<file path="src/rtl/ram_share_ctrl_pkg.sv">
// Shared types and constants for the shared-RAM controller.
package ram_share_ctrl_pkg;

    typedef enum logic {
        ST_INIT = 1'b0,
        ST_RUN  = 1'b1
    } state_e;

    localparam int RAM_RD_LAT = 1;

    function automatic int ptr_w(input int n);
        return (n > 2) ? 2 : 1;
    endfunction

endpackage

</file>
<file path="src/rtl/ram_share_ctrl_rr_arbiter.sv">
// Combinational round-robin pick: first eligible requester at or after rr_ptr.
module rr_arbiter #(
    parameter int N_REQ = 2,
    parameter int PTR_W = 1
) (
    input  logic [N_REQ-1:0] eligible_i,
    input  logic [PTR_W-1:0] rr_ptr_i,
    output logic [N_REQ-1:0] win_o,
    output logic             valid_o
);

    int best_d;
    int d;

    always_comb begin
        win_o   = '0;
        valid_o = 1'b0;
        best_d  = N_REQ;
        d       = 0;
        for (int i = 0; i < N_REQ; i++) begin
            // distance from the pointer, wrapping modulo N_REQ
            d = i - int'(rr_ptr_i);
            if (d < 0) d = d + N_REQ;
            if (eligible_i[i] && d < best_d) begin
                best_d   = d;
                win_o    = '0;
                win_o[i] = 1'b1;
                valid_o  = 1'b1;
            end
        end
    end

endmodule

</file>
<file path="src/rtl/ram_share_ctrl.sv">
// Round-robin sharing of one single-port synchronous RAM, with clear-on-reset.
module ram_share_ctrl
    import ram_share_ctrl_pkg::*;
#(
    parameter int N_REQ  = 2,
    parameter int ADDR_W = 2,
    parameter int DATA_W = 2
) (
    input  logic                    clk,
    input  logic                    rst_n,
    input  logic [N_REQ-1:0]        req,
    input  logic [N_REQ-1:0]        we,
    input  logic [N_REQ*ADDR_W-1:0] addr,
    input  logic [N_REQ*DATA_W-1:0] wdata,
    output logic [N_REQ-1:0]        gnt,
    output logic [N_REQ-1:0]        rvalid,
    output logic [DATA_W-1:0]       rdata,
    output logic                    busy,
    output logic [ADDR_W-1:0]       mem_addr,
    output logic [DATA_W-1:0]       mem_din,
    output logic                    mem_wr,
    input  logic [DATA_W-1:0]       mem_dout
);

    localparam int PTR_W = ptr_w(N_REQ);
    localparam logic [ADDR_W-1:0] CLR_LAST = '1;

    if (N_REQ < 2 || N_REQ > 4) begin : g_bad_nreq
        $error("ram_share_ctrl: N_REQ must be 2..4");
    end
    if (ADDR_W < 1 || DATA_W < 1) begin : g_bad_width
        $error("ram_share_ctrl: ADDR_W and DATA_W must be >= 1");
    end
    if (RAM_RD_LAT != 1) begin : g_bad_lat
        $error("ram_share_ctrl: rvalid pipeline assumes 1-cycle RAM");
    end

    state_e              state_q, state_d;
    logic [ADDR_W-1:0]   clr_cnt_q;
    logic [PTR_W-1:0]    rr_ptr_q;
    logic [N_REQ-1:0]    gnt_q, rvalid_q;
    logic [ADDR_W-1:0]   mem_addr_q;
    logic [DATA_W-1:0]   mem_din_q;
    logic                mem_wr_q;

    logic [N_REQ-1:0]    eligible, win;
    logic                win_vld;
    logic [PTR_W-1:0]    sel_idx, ptr_nxt;
    logic [ADDR_W-1:0]   sel_addr;
    logic [DATA_W-1:0]   sel_din;
    logic                sel_we;

    assign eligible = req & ~gnt_q;

    rr_arbiter #(
        .N_REQ (N_REQ),
        .PTR_W (PTR_W)
    ) u_arb (
        .eligible_i (eligible),
        .rr_ptr_i   (rr_ptr_q),
        .win_o      (win),
        .valid_o    (win_vld)
    );

    always_comb begin
        sel_idx  = '0;
        sel_addr = '0;
        sel_din  = '0;
        sel_we   = 1'b0;
        for (int i = 0; i < N_REQ; i++) begin
            if (win[i]) begin
                sel_idx  = PTR_W'(i);
                sel_addr = addr[i*ADDR_W +: ADDR_W];
                sel_din  = wdata[i*DATA_W +: DATA_W];
                sel_we   = we[i];
            end
        end
        ptr_nxt = (sel_idx == PTR_W'(N_REQ - 1)) ? '0 : sel_idx + 1'b1;
    end

    always_ff @(posedge clk or negedge rst_n) begin
        if (!rst_n) state_q <= ST_INIT;
        else        state_q <= state_d;
    end

    always_comb begin
        state_d = state_q;
        if (state_q == ST_INIT && clr_cnt_q == CLR_LAST) state_d = ST_RUN;
    end

    always_comb begin
        busy = (state_q == ST_INIT);
    end

    always_ff @(posedge clk or negedge rst_n) begin
        if (!rst_n) begin
            clr_cnt_q  <= '0;
            rr_ptr_q   <= '0;
            gnt_q      <= '0;
            rvalid_q   <= '0;
            mem_addr_q <= '0;
            mem_din_q  <= '0;
            mem_wr_q   <= 1'b0;
        end else begin
            // read tag follows the grant by one cycle; writes never tag
            rvalid_q <= gnt_q & {N_REQ{~mem_wr_q}};
            if (state_q == ST_INIT) begin
                mem_wr_q   <= 1'b1;
                mem_addr_q <= clr_cnt_q;
                mem_din_q  <= '0;
                clr_cnt_q  <= clr_cnt_q + 1'b1;
                gnt_q      <= '0;
            end else begin
                gnt_q    <= win;
                mem_wr_q <= win_vld & sel_we;
                if (win_vld) begin
                    mem_addr_q <= sel_addr;
                    mem_din_q  <= sel_din;
                    rr_ptr_q   <= ptr_nxt;
                end
            end
        end
    end

    assign gnt      = gnt_q;
    assign rvalid   = rvalid_q;
    assign rdata    = mem_dout;
    assign mem_addr = mem_addr_q;
    assign mem_din  = mem_din_q;
    assign mem_wr   = mem_wr_q;

endmodule

</file>
<file path="config.mk">
export PLATFORM = asap7
export DESIGN_NAME = ram_share_ctrl
export DESIGN_NICKNAME = d
export VERILOG_FILES = /design/src/rtl/ram_share_ctrl_pkg.sv /design/src/rtl/ram_share_ctrl_rr_arbiter.sv /design/src/rtl/ram_share_ctrl.sv
export SDC_FILE = /design/constraint.sdc
export NUM_CORES = 1
export LEC_CHECK = 0
export ABC_CLOCK_PERIOD_IN_PS = 850
export BUFFER_PORTS_ARGS = -buffer_cell BUFx2_ASAP7_75t_R
export CAP_MARGIN = 10
export CORE_MARGIN = 1.2
export CORE_UTILIZATION = 52
export CORNER = WC
export DETAILED_ROUTE_END_ITERATION = 12
export PLACE_DENSITY = 0.84
export SYNTH_ARGS = -nofsm -noshare
export SYNTH_HDL_FRONTEND = slang
export SYNTH_HIERARCHICAL = 1
export SYNTH_MINIMUM_KEEP_SIZE = 0
export SYNTH_SLANG_ARGS = --single-unit
export TNS_END_PERCENT = 50
</file>
<file path="constraint.sdc">
# times in ps, capacitances in fF
create_clock -name clk -period 850 [get_ports clk]
set_clock_uncertainty 5 [all_clocks]
set_input_delay 127.5 -clock clk [delete_from_list [all_inputs] [get_ports clk]]
set_output_delay 127.5 -clock clk [all_outputs]
set_load 5 [all_outputs]
</file>
# After elaboration in Yosys (flattened, before gate mapping)
# Index checks and enable logic that the tools add are counted.
[word_totals] reg_bits=13 in_bits=16 out_inout_bits=12 wordCells=51
[op_classes] n_addsub=6 n_lt_le_gt_ge=4 eq_ne=2 muxes=21 bitwise=6 reduce_logical=4
[op_table] op="two-way mux 32 bit" count=3
[op_table] op="adder 32 x 3 -> 32 bit, second input constant" count=2
[op_table] op="< comparator 32 x 1 -> 1 bit, second input constant" count=2
[op_table] op="< comparator 32 x 3 -> 1 bit, second input constant" count=1
[op_table] op="< comparator 32 bit" count=1
[op_table] op="two-way mux 2 bit" count=10
[op_table] op="two-way mux 1 bit" count=8
[op_table] op="bitwise AND 2 bit" count=2
[op_table] op="subtractor 1 x 1 -> 2 bit, first input constant" count=2
[op_table] op="logical AND 1 bit" count=3
[op_table] op="adder 2 x 1 -> 2 bit, second input constant" count=1
[op_table] op="equality test 2 bit, second input constant" count=1
[op_table] op="!= test 2 x 1 -> 1 bit, second input constant" count=1
[op_table] op="inverter 1 bit" count=2
[op_table] op="inverter 2 bit" count=1
[op_table] op="AND reduction 2 bit" count=1
[op_table] op="adder 1 bit, second input constant" count=1
[op_table] op="bitwise AND 1 bit" count=1

# Longest topological paths before layout
# Gate-level depths: netlist of the first run.
[logic_depth] word_depth=13 mapped_depth=6 depth_no_buf=6

# By module
# The synthesis of the first run kept the hierarchy.
[by_module_without_submodules] module="ram_share_ctrl" instances=1 cells_each=58 area_each_um2=9.083 seq_area_each_um2=4.928
[by_module_without_submodules] module="rr_arbiter" instances=1 cells_each=4 area_each_um2=0.394 seq_area_each_um2=0.000

# Worst setup path after synthesis of the first run
# OpenSTA, ideal clock, no wires.
[synth_path] path_type="input port to flip-flop" from="input port req[1]" to="register mem_addr_q[1] (netlist: mem_addr[1])" setup_time_ps=35.4 t_arrival_ps=340.3 t_required_ps=809.6 setup_slack_ps=469.3 path_stages=6 path_buffers=1 path_cell_list="AND2x2 OR2x4 BUFx3 OR3x1 OAI21x1 AO221x2"
[synth_via] elab_cells_between_ends=9 cone_classes="1 x eq/ne; 6 x mux; 1 x bitwise; 1 x reduce/logical"
[synth_lines] element="start, declared" line_no="ram_share_ctrl.sv:11" source="input logic [N_REQ-1:0] req,"
[synth_lines] element="bitwise AND 2 bit" line_no="ram_share_ctrl.sv:53" source="assign eligible = req & ~gnt_q;"
[synth_lines] element="logical AND 1 bit" line_no="ram_share_ctrl_rr_arbiter.sv:24" source="if (eligible_i[i] && d < best_d) begin"
[synth_lines] element="two-way mux 1 bit" line_no="ram_share_ctrl_rr_arbiter.sv:24"
[synth_lines] element="net win_vld" line_no="ram_share_ctrl.sv:47" source="logic win_vld;"
[synth_lines] element="!= test 2 x 1 -> 1 bit (no line)"
[synth_lines] element="end signal, assigned" line_no="ram_share_ctrl.sv:109" source="mem_addr_q <= clr_cnt_q;"
[synth_lines] element="end signal, assigned" line_no="ram_share_ctrl.sv:117" source="mem_addr_q <= sel_addr;"
[synth_lines] element="end, declared" line_no="ram_share_ctrl.sv:42" source="logic [ADDR_W-1:0] mem_addr_q;"
# The timed path passes the listed nets, and every way through them passes these cells. The select of a mux whose other input is x is not followed.
# A chain may end at the register's enable or synchronous reset.

# Final worst setup path of the first run
[layout_path] from="register state_q" to="output port busy"
[layout_via] elab_chain_cells=1
[layout_rtl] element="start, declared" line_no="ram_share_ctrl.sv:38" source="state_e state_q, state_d;"
[layout_rtl] element="start signal, assigned" line_no="ram_share_ctrl.sv:83" source="else state_q <= state_d;"
[layout_rtl] element="inverter 1 bit"
[layout_rtl] element="end, declared" line_no="ram_share_ctrl.sv:18" source="output logic busy,"
# Every way passes these cells.

==> run summary, run 1 <==
RR Endpoint: mem_addr[1]
clk sink count: 13
CTS resizes: 0
setup bufs post-CTS: 0
CP Capture Type: primary output
synth warn: 33
IO Count: 28
port bufs: 23
CP max-delay cell: DFFASRHQNx1
WP data required: 718 ps
most common library cells after synthesis: 13 x DFFASRHQNx1, 12 x INVx1, 8 x AND2x2
Slew Limit Headroom: 0.504
peak supply drop: 0.917 mV
total iterations of the first detailed-routing run: 2
Main synth FF type: DFFASRHQNx1
Max Clk Rate: 2360 MHz
starting density of the core: 0.556
proportion of layout cells with a drive suffix above 1: 0.474
worst-path fanout max: 7
Routed wire per std cell: 1.31 um
DIE WIDTH: 6.67 um
Hold Buf Count CTS: 0
gr ovfl total: 0
Worst Path Buf+Inv: 1
slew at the pin closest to its max-slew limit: 159 ps
period utilization: 0.498
Fin. Hold Viols: 0
clock latency on the worst-skew pair: 60 ps
unrepaired setup endpoints after global routing: false
Nets: 114
Root Buffer: BUFx2
status: finished, final reports clean
number of diodes: 0
first-pass GRT wire length: 279 um
Setup violations, final: 0
die area: 44.5 sq um
ys async rst share: 1.00
Pleak: 116 nW
Area Growth Syn to Fin: 30.3%
chip height: 6.67 um
GP Congestion: 0.452
Fin Hold WS: 61.3 ps
CTS tree: done
Synth Register Bits: 13
min-delay worst type: primary input to async pin
M4 wire length: 28 um
Worst Reg-to-Reg Cells: 6
pwr dens: 2650 nW/um^2
Seq/Total Area, Yosys: 0.520
main area contributors after synthesis: DFFASRHQNx1 52%, AND2x2 7.4%, INVx1 5.5%
count leader, synth: DFFASRHQNx1
crit start category: register
Syn Area/Cell: 0.153 sq um
Avg Vias per Cell: 5.05
DRT iter0 DRCs: 5
Max Transition Viols Final: 0
Worst Setup Path Type: register to primary output
# Max-Cap Violations: 0
Post-Synthesis Cells: 62
Distinct cells, synth: 22
setup slack, reg-to-reg: 502 ps
Row Count: 15
total routing usage reported by global routing: 0.0525
M2 wire length: 55 um
critical path endpoint: busy
CP Cell Sequence: BUFx2
via count: 641
routed wire length: 167 um
Layout fillers: 91
post-synth top area share: 0.520
Worst path depth: 1
CP delay by family, top: flip-flops
Max clock buf depth: 2
largest net degree at the start of global routing: 14
dominant cell type by area after synthesis: DFFASRHQNx1
Fin Setup TNS: 0 ps
post-layout min period: 423 ps
slowest stage delay, CP: 155 ps
vias in the first global route: 665
critical path startpoint: state_q
Mapped Area: 9.48 sq um
CP arrival: 290 ps
CTS Buf Count: 3
Final Core Density: 0.724
worst r2r src: gnt[0]
M3 wire length: 70 um
Clock Pin Slew Worst Setup and Hold Paths: 35 ps
HPWL after DPL: 145 um
residual DRC count: 0
core box area: 17.1 sq um
H-Tree Depth: 1
Max Used Layer: M5
Final ANT Viol Nets: 0
[area by class of cell]
class                           instances  area (sq um)  share of cell area
Timing Repair Buffer                   23          1.68               0.136
Inverter                               14         0.729              0.0590
Tie cell                               13         0.569              0.0460
Clock buffer                            4         0.292              0.0236
Tap cell                               30         0.875              0.0708
Sequential cell                        13          4.93               0.399
Multi-Input combinational cell         30          3.28               0.266
[report_power, final]
part | internal [mW] | total, mW | switching (mW)
logic | 0.00485 | 0.0114 | 0.00646
registers | 0.0126 | 0.0133 | 0.000703
clock network | 0.00371 | 0.00804 | 0.00433
[cells in the final DEF, fill, tap and decap left out, types with 2 or more instances in the layout]
master,n
BUFx2,27
DFFASRHQNx1,13
TIEHIx1,13
INVx1,12
AND2x2,8
AO21x1,3
XNOR2x2,2
AND3x1,2
NOR2x1,2
AO221x2,2
OAI21x1,2
AOI21x1,2
AO222x2,2
[worst min-delay path by stage]
stage	cells after the start	startpoint	end
2_1_floorplan	1	rr_ptr_q	rr_ptr_q
3_5_place_dp	1	rr_ptr_q	rr_ptr_q
6_report	1	rst_n	clr_cnt_q[0]
3_3_place_gp	1	rr_ptr_q	rr_ptr_q
4_1_cts	1	rst_n	mem_din[1]
5_1_grt	1	rst_n	clr_cnt_q[0]
[routing by layer]
layer	vias to the layer above	global-route usage
M1	250	-
M5	0	0.0359
M6	0	0
M7	-	0
M4	21	0.0301
M2	322	0.102
M3	48	0.0939
[through the flow]
stage	total power, mW	std cells	instance area, sq um	setup slack (ps)
after floorplan	0.0224	74	10.0	469
after global placement	0.0250	123	12.1	450
after detailed placement	0.0251	123	12.1	444
after CTS	0.0330	127	12.3	426
after global routing	0.0343	127	12.3	414
final	0.0328	127	12.3	427
[kinds of logic after synthesis]
family          synth area share
simple gates               0.154
flops                      0.520
other cells              0.00462
compound gates             0.158
buf+inv                    0.129
xor+xnor                  0.0338
[flip-flops by register name, summed over array words and instances, names as in the netlist]
signal	cells
mem_din	2
mem_addr	2
rvalid	2
gnt	2
rr_ptr_q	1
mem_wr	1
state_q	1
clr_cnt_q	2
Power figures use the tool's default switching activity.
==> inputs of run 2 (changes only) <==
ABC_CLOCK_PERIOD_IN_PS = 388   (was 850)
CORE_UTILIZATION = 44   (was 52)
PLACE_DENSITY = 0.76   (was 0.84)
clock period = 388 ps   (was 850 ps; I/O delays follow)
==> run 2 against run 1 <==
Effect of this change:
- power grew 120%
- flip-flop and latch count is the same
- critical endpoint is now mem_addr[1]
- wire length grew 10%
- non-clock buffer count grew 2
- largest cell class unchanged
- clock-buffer cell count is the same
==> run summary, run 2 (synthesis gave the netlist of run 1 again) <==
period utilization: 0.903
CP delay by family, top: simple AND/OR/NAND/NOR gates
DRT iter0 DRCs: 7 (+2)
Row Count: 16 (+1)
register area: 4.93 sq um (unchanged)
post-layout min period: 350 ps
worst-path fanout max: 5 (-2)
via count: 661 (+3.1%)
Max clock buf depth: 2 (unchanged)
Internal Power: 0.0464 mW (+120%)
Max Transition Viols Final: 0 (unchanged)
residual DRC count: 0 (unchanged)
M2 usage: 0.110 (+0.00808)
Clock Pin Slew Worst Setup and Hold Paths: 36 ps (about the same)
HPWL after DPL: 152 um (+4.7%)
M4 usage: 0.0225 (-0.00757)
crit start category: register
M2 wire length: 75 um (+36%)
footprint of the multi-input gates: 3.28 sq um (unchanged)
Logic pwr share: 0.348 (about the same)
routed wire length: 184 um (+10%)
WP data required: 415 ps (-302 ps)
min-delay worst type: primary input to async pin
number of diodes: 0 (unchanged)
Clk pwr share: 0.245 (about the same)
most common cell after layout, fill and taps aside: BUFx2
pwr dens: 5730 nW/um^2 (+120%)
die area: 49.6 sq um (+11%)
Root Buffer: BUFx2
setup slack, reg-to-reg: 38 ps (-464 ps)
H-Tree Depth: 1 (unchanged)
Design Power: 0.0719 mW (+120%)
gr ovfl total: 0 (unchanged)
Fin Setup TNS: 0 ps (unchanged)
port bufs: 23 (unchanged)
global route hottest layer: M2
Hold Buf Count CTS: 1 (+1)
CTS Buf Count: 3 (unchanged)
Worst path depth: 6 (+5)
CP arrival: 377 ps (+87 ps)
vias in the first global route: 671 (+0.90%)
Setup violations, final: 0 (unchanged)
CP Cell Sequence: AND2x2, INVx2, OA21x2, INVx1, AND4x2, AO221x2
most frequent cells in the layout: 29 x BUFx2, 13 x DFFASRHQNx1, 13 x TIEHIx1
GP Congestion: 0.452 (about the same)
core box area: 19.8 sq um (+16%)
RR Endpoint: mem_addr[1]
CTS resizes: 0 (unchanged)
CP Capture Type: register
Max Clk Rate: 2860 MHz
starting density of the core: 0.478 (-0.0776)
# Max-Cap Violations: 0 (unchanged)
chip height: 7.04 um (+5.6%)
Final ANT Viol Nets: 0 (unchanged)
Avg Vias per Cell: 5.05 (about the same)
Layout fillers: 110 (+21%)
Psw: 0.0254 mW (+120%)
Nets: 116 (+1.8%)
Switching Share: 0.353 (+0.00214)
peak supply drop: 2.30 mV (+150%)
M3 wire length: 76 um (+8.6%)
Pleak: 119 nW (+2.7%)
slowest stage delay, CP: 93 ps (-62 ps)
Reg power frac: 0.407 (about the same)
Fin. Hold Viols: 0 (unchanged)
total iterations of the first detailed-routing run: 3 (+1)
clk sink count: 13 (unchanged)
Slew Limit Headroom: 0.580 (+0.0761)
M4 wire length: 17 um (-39%)
GR M3 Demand/Resource: 0.0837 (-0.0102)
Area Growth Syn to Fin: 32.5%
unrepaired setup endpoints after global routing: false
Worst Reg-to-Reg Cells: 6 (unchanged)
setup bufs post-CTS: 0 (unchanged)
proportion of layout cells with a drive suffix above 1: 0.485 (+0.0106)
CTS tree: done
status: finished, final reports clean
DIE WIDTH: 7.04 um (+5.6%)
clock latency on the worst-skew pair: 61 ps (about the same)
worst r2r src: gnt[0]
first-pass GRT wire length: 309 um (+11%)
Worst Path Buf+Inv: 2 (+1)
largest net degree at the start of global routing: 14 (unchanged)
total routing usage reported by global routing: 0.0503 (-0.00212)
Routed wire per std cell: 1.40 um (+6.8%)
CP max-delay cell: DFFASRHQNx1
slew at the pin closest to its max-slew limit: 134 ps (-24.4 ps)
IO Count: 28 (unchanged)
Worst Setup Path Type: register to register
==> run 2: worst max-delay path by stage <==
| stage | from | to | slack [ps] |
|---|---|---|---|
| 2_1_floorplan | gnt[1] | mem_addr[1] | 39 |
| 3_3_place_gp | gnt[0] | mem_addr[1] | 52 |
| 3_5_place_dp | gnt[0] | mem_addr[1] | 44 |
| 4_1_cts | gnt[0] | mem_addr[1] | 38 |
| 5_1_grt | gnt[0] | mem_addr[1] | 27 |
| 6_report | gnt[0] | mem_addr[1] | 38 |
==> run 2: power by group through the flow <==
stage,registers [mW],logic [mW],clock network [mW]
after floorplan,0.0296,0.0193,0
after global placement,0.0298,0.0249,0
after detailed placement,0.0299,0.0251,0
after CTS,0.0293,0.0253,0.0182
after global routing,0.0294,0.0266,0.0193
final,0.0293,0.0250,0.0176
==> run 2: final cells by class <==
class / count / area share
clock buffers: 4 / 0.0232
flip-flops and latches: 13 / 0.393
inverters: 14 / 0.0581
multi-input cells: 30 / 0.261
repair buffers: 25 / 0.145
tie cells: 13 / 0.0453
well taps: 32 / 0.0743
==> run 2: stage by stage <==
stage	instances	hold WS [ps]	util	setup WS [ps]	area, sq um
2_1_floorplan	74	25.0	-	39.1	10.0
3_3_place_gp	126	67.9	0.615	51.6	12.2
3_5_place_dp	126	68.1	0.615	44.1	12.2
4_1_cts	131	13.7	0.633	37.7	12.6
5_1_grt	131	16.6	0.633	27.1	12.6
6_report	131	16.7	0.633	37.7	12.6
==> run 2: routing by layer <==
metal	vias to the layer above	part of all wire
M7	-	0
M6	0	0
M5	0	0.082
M4	15	0.092
M3	45	0.41
M2	347	0.41
M1	254	-
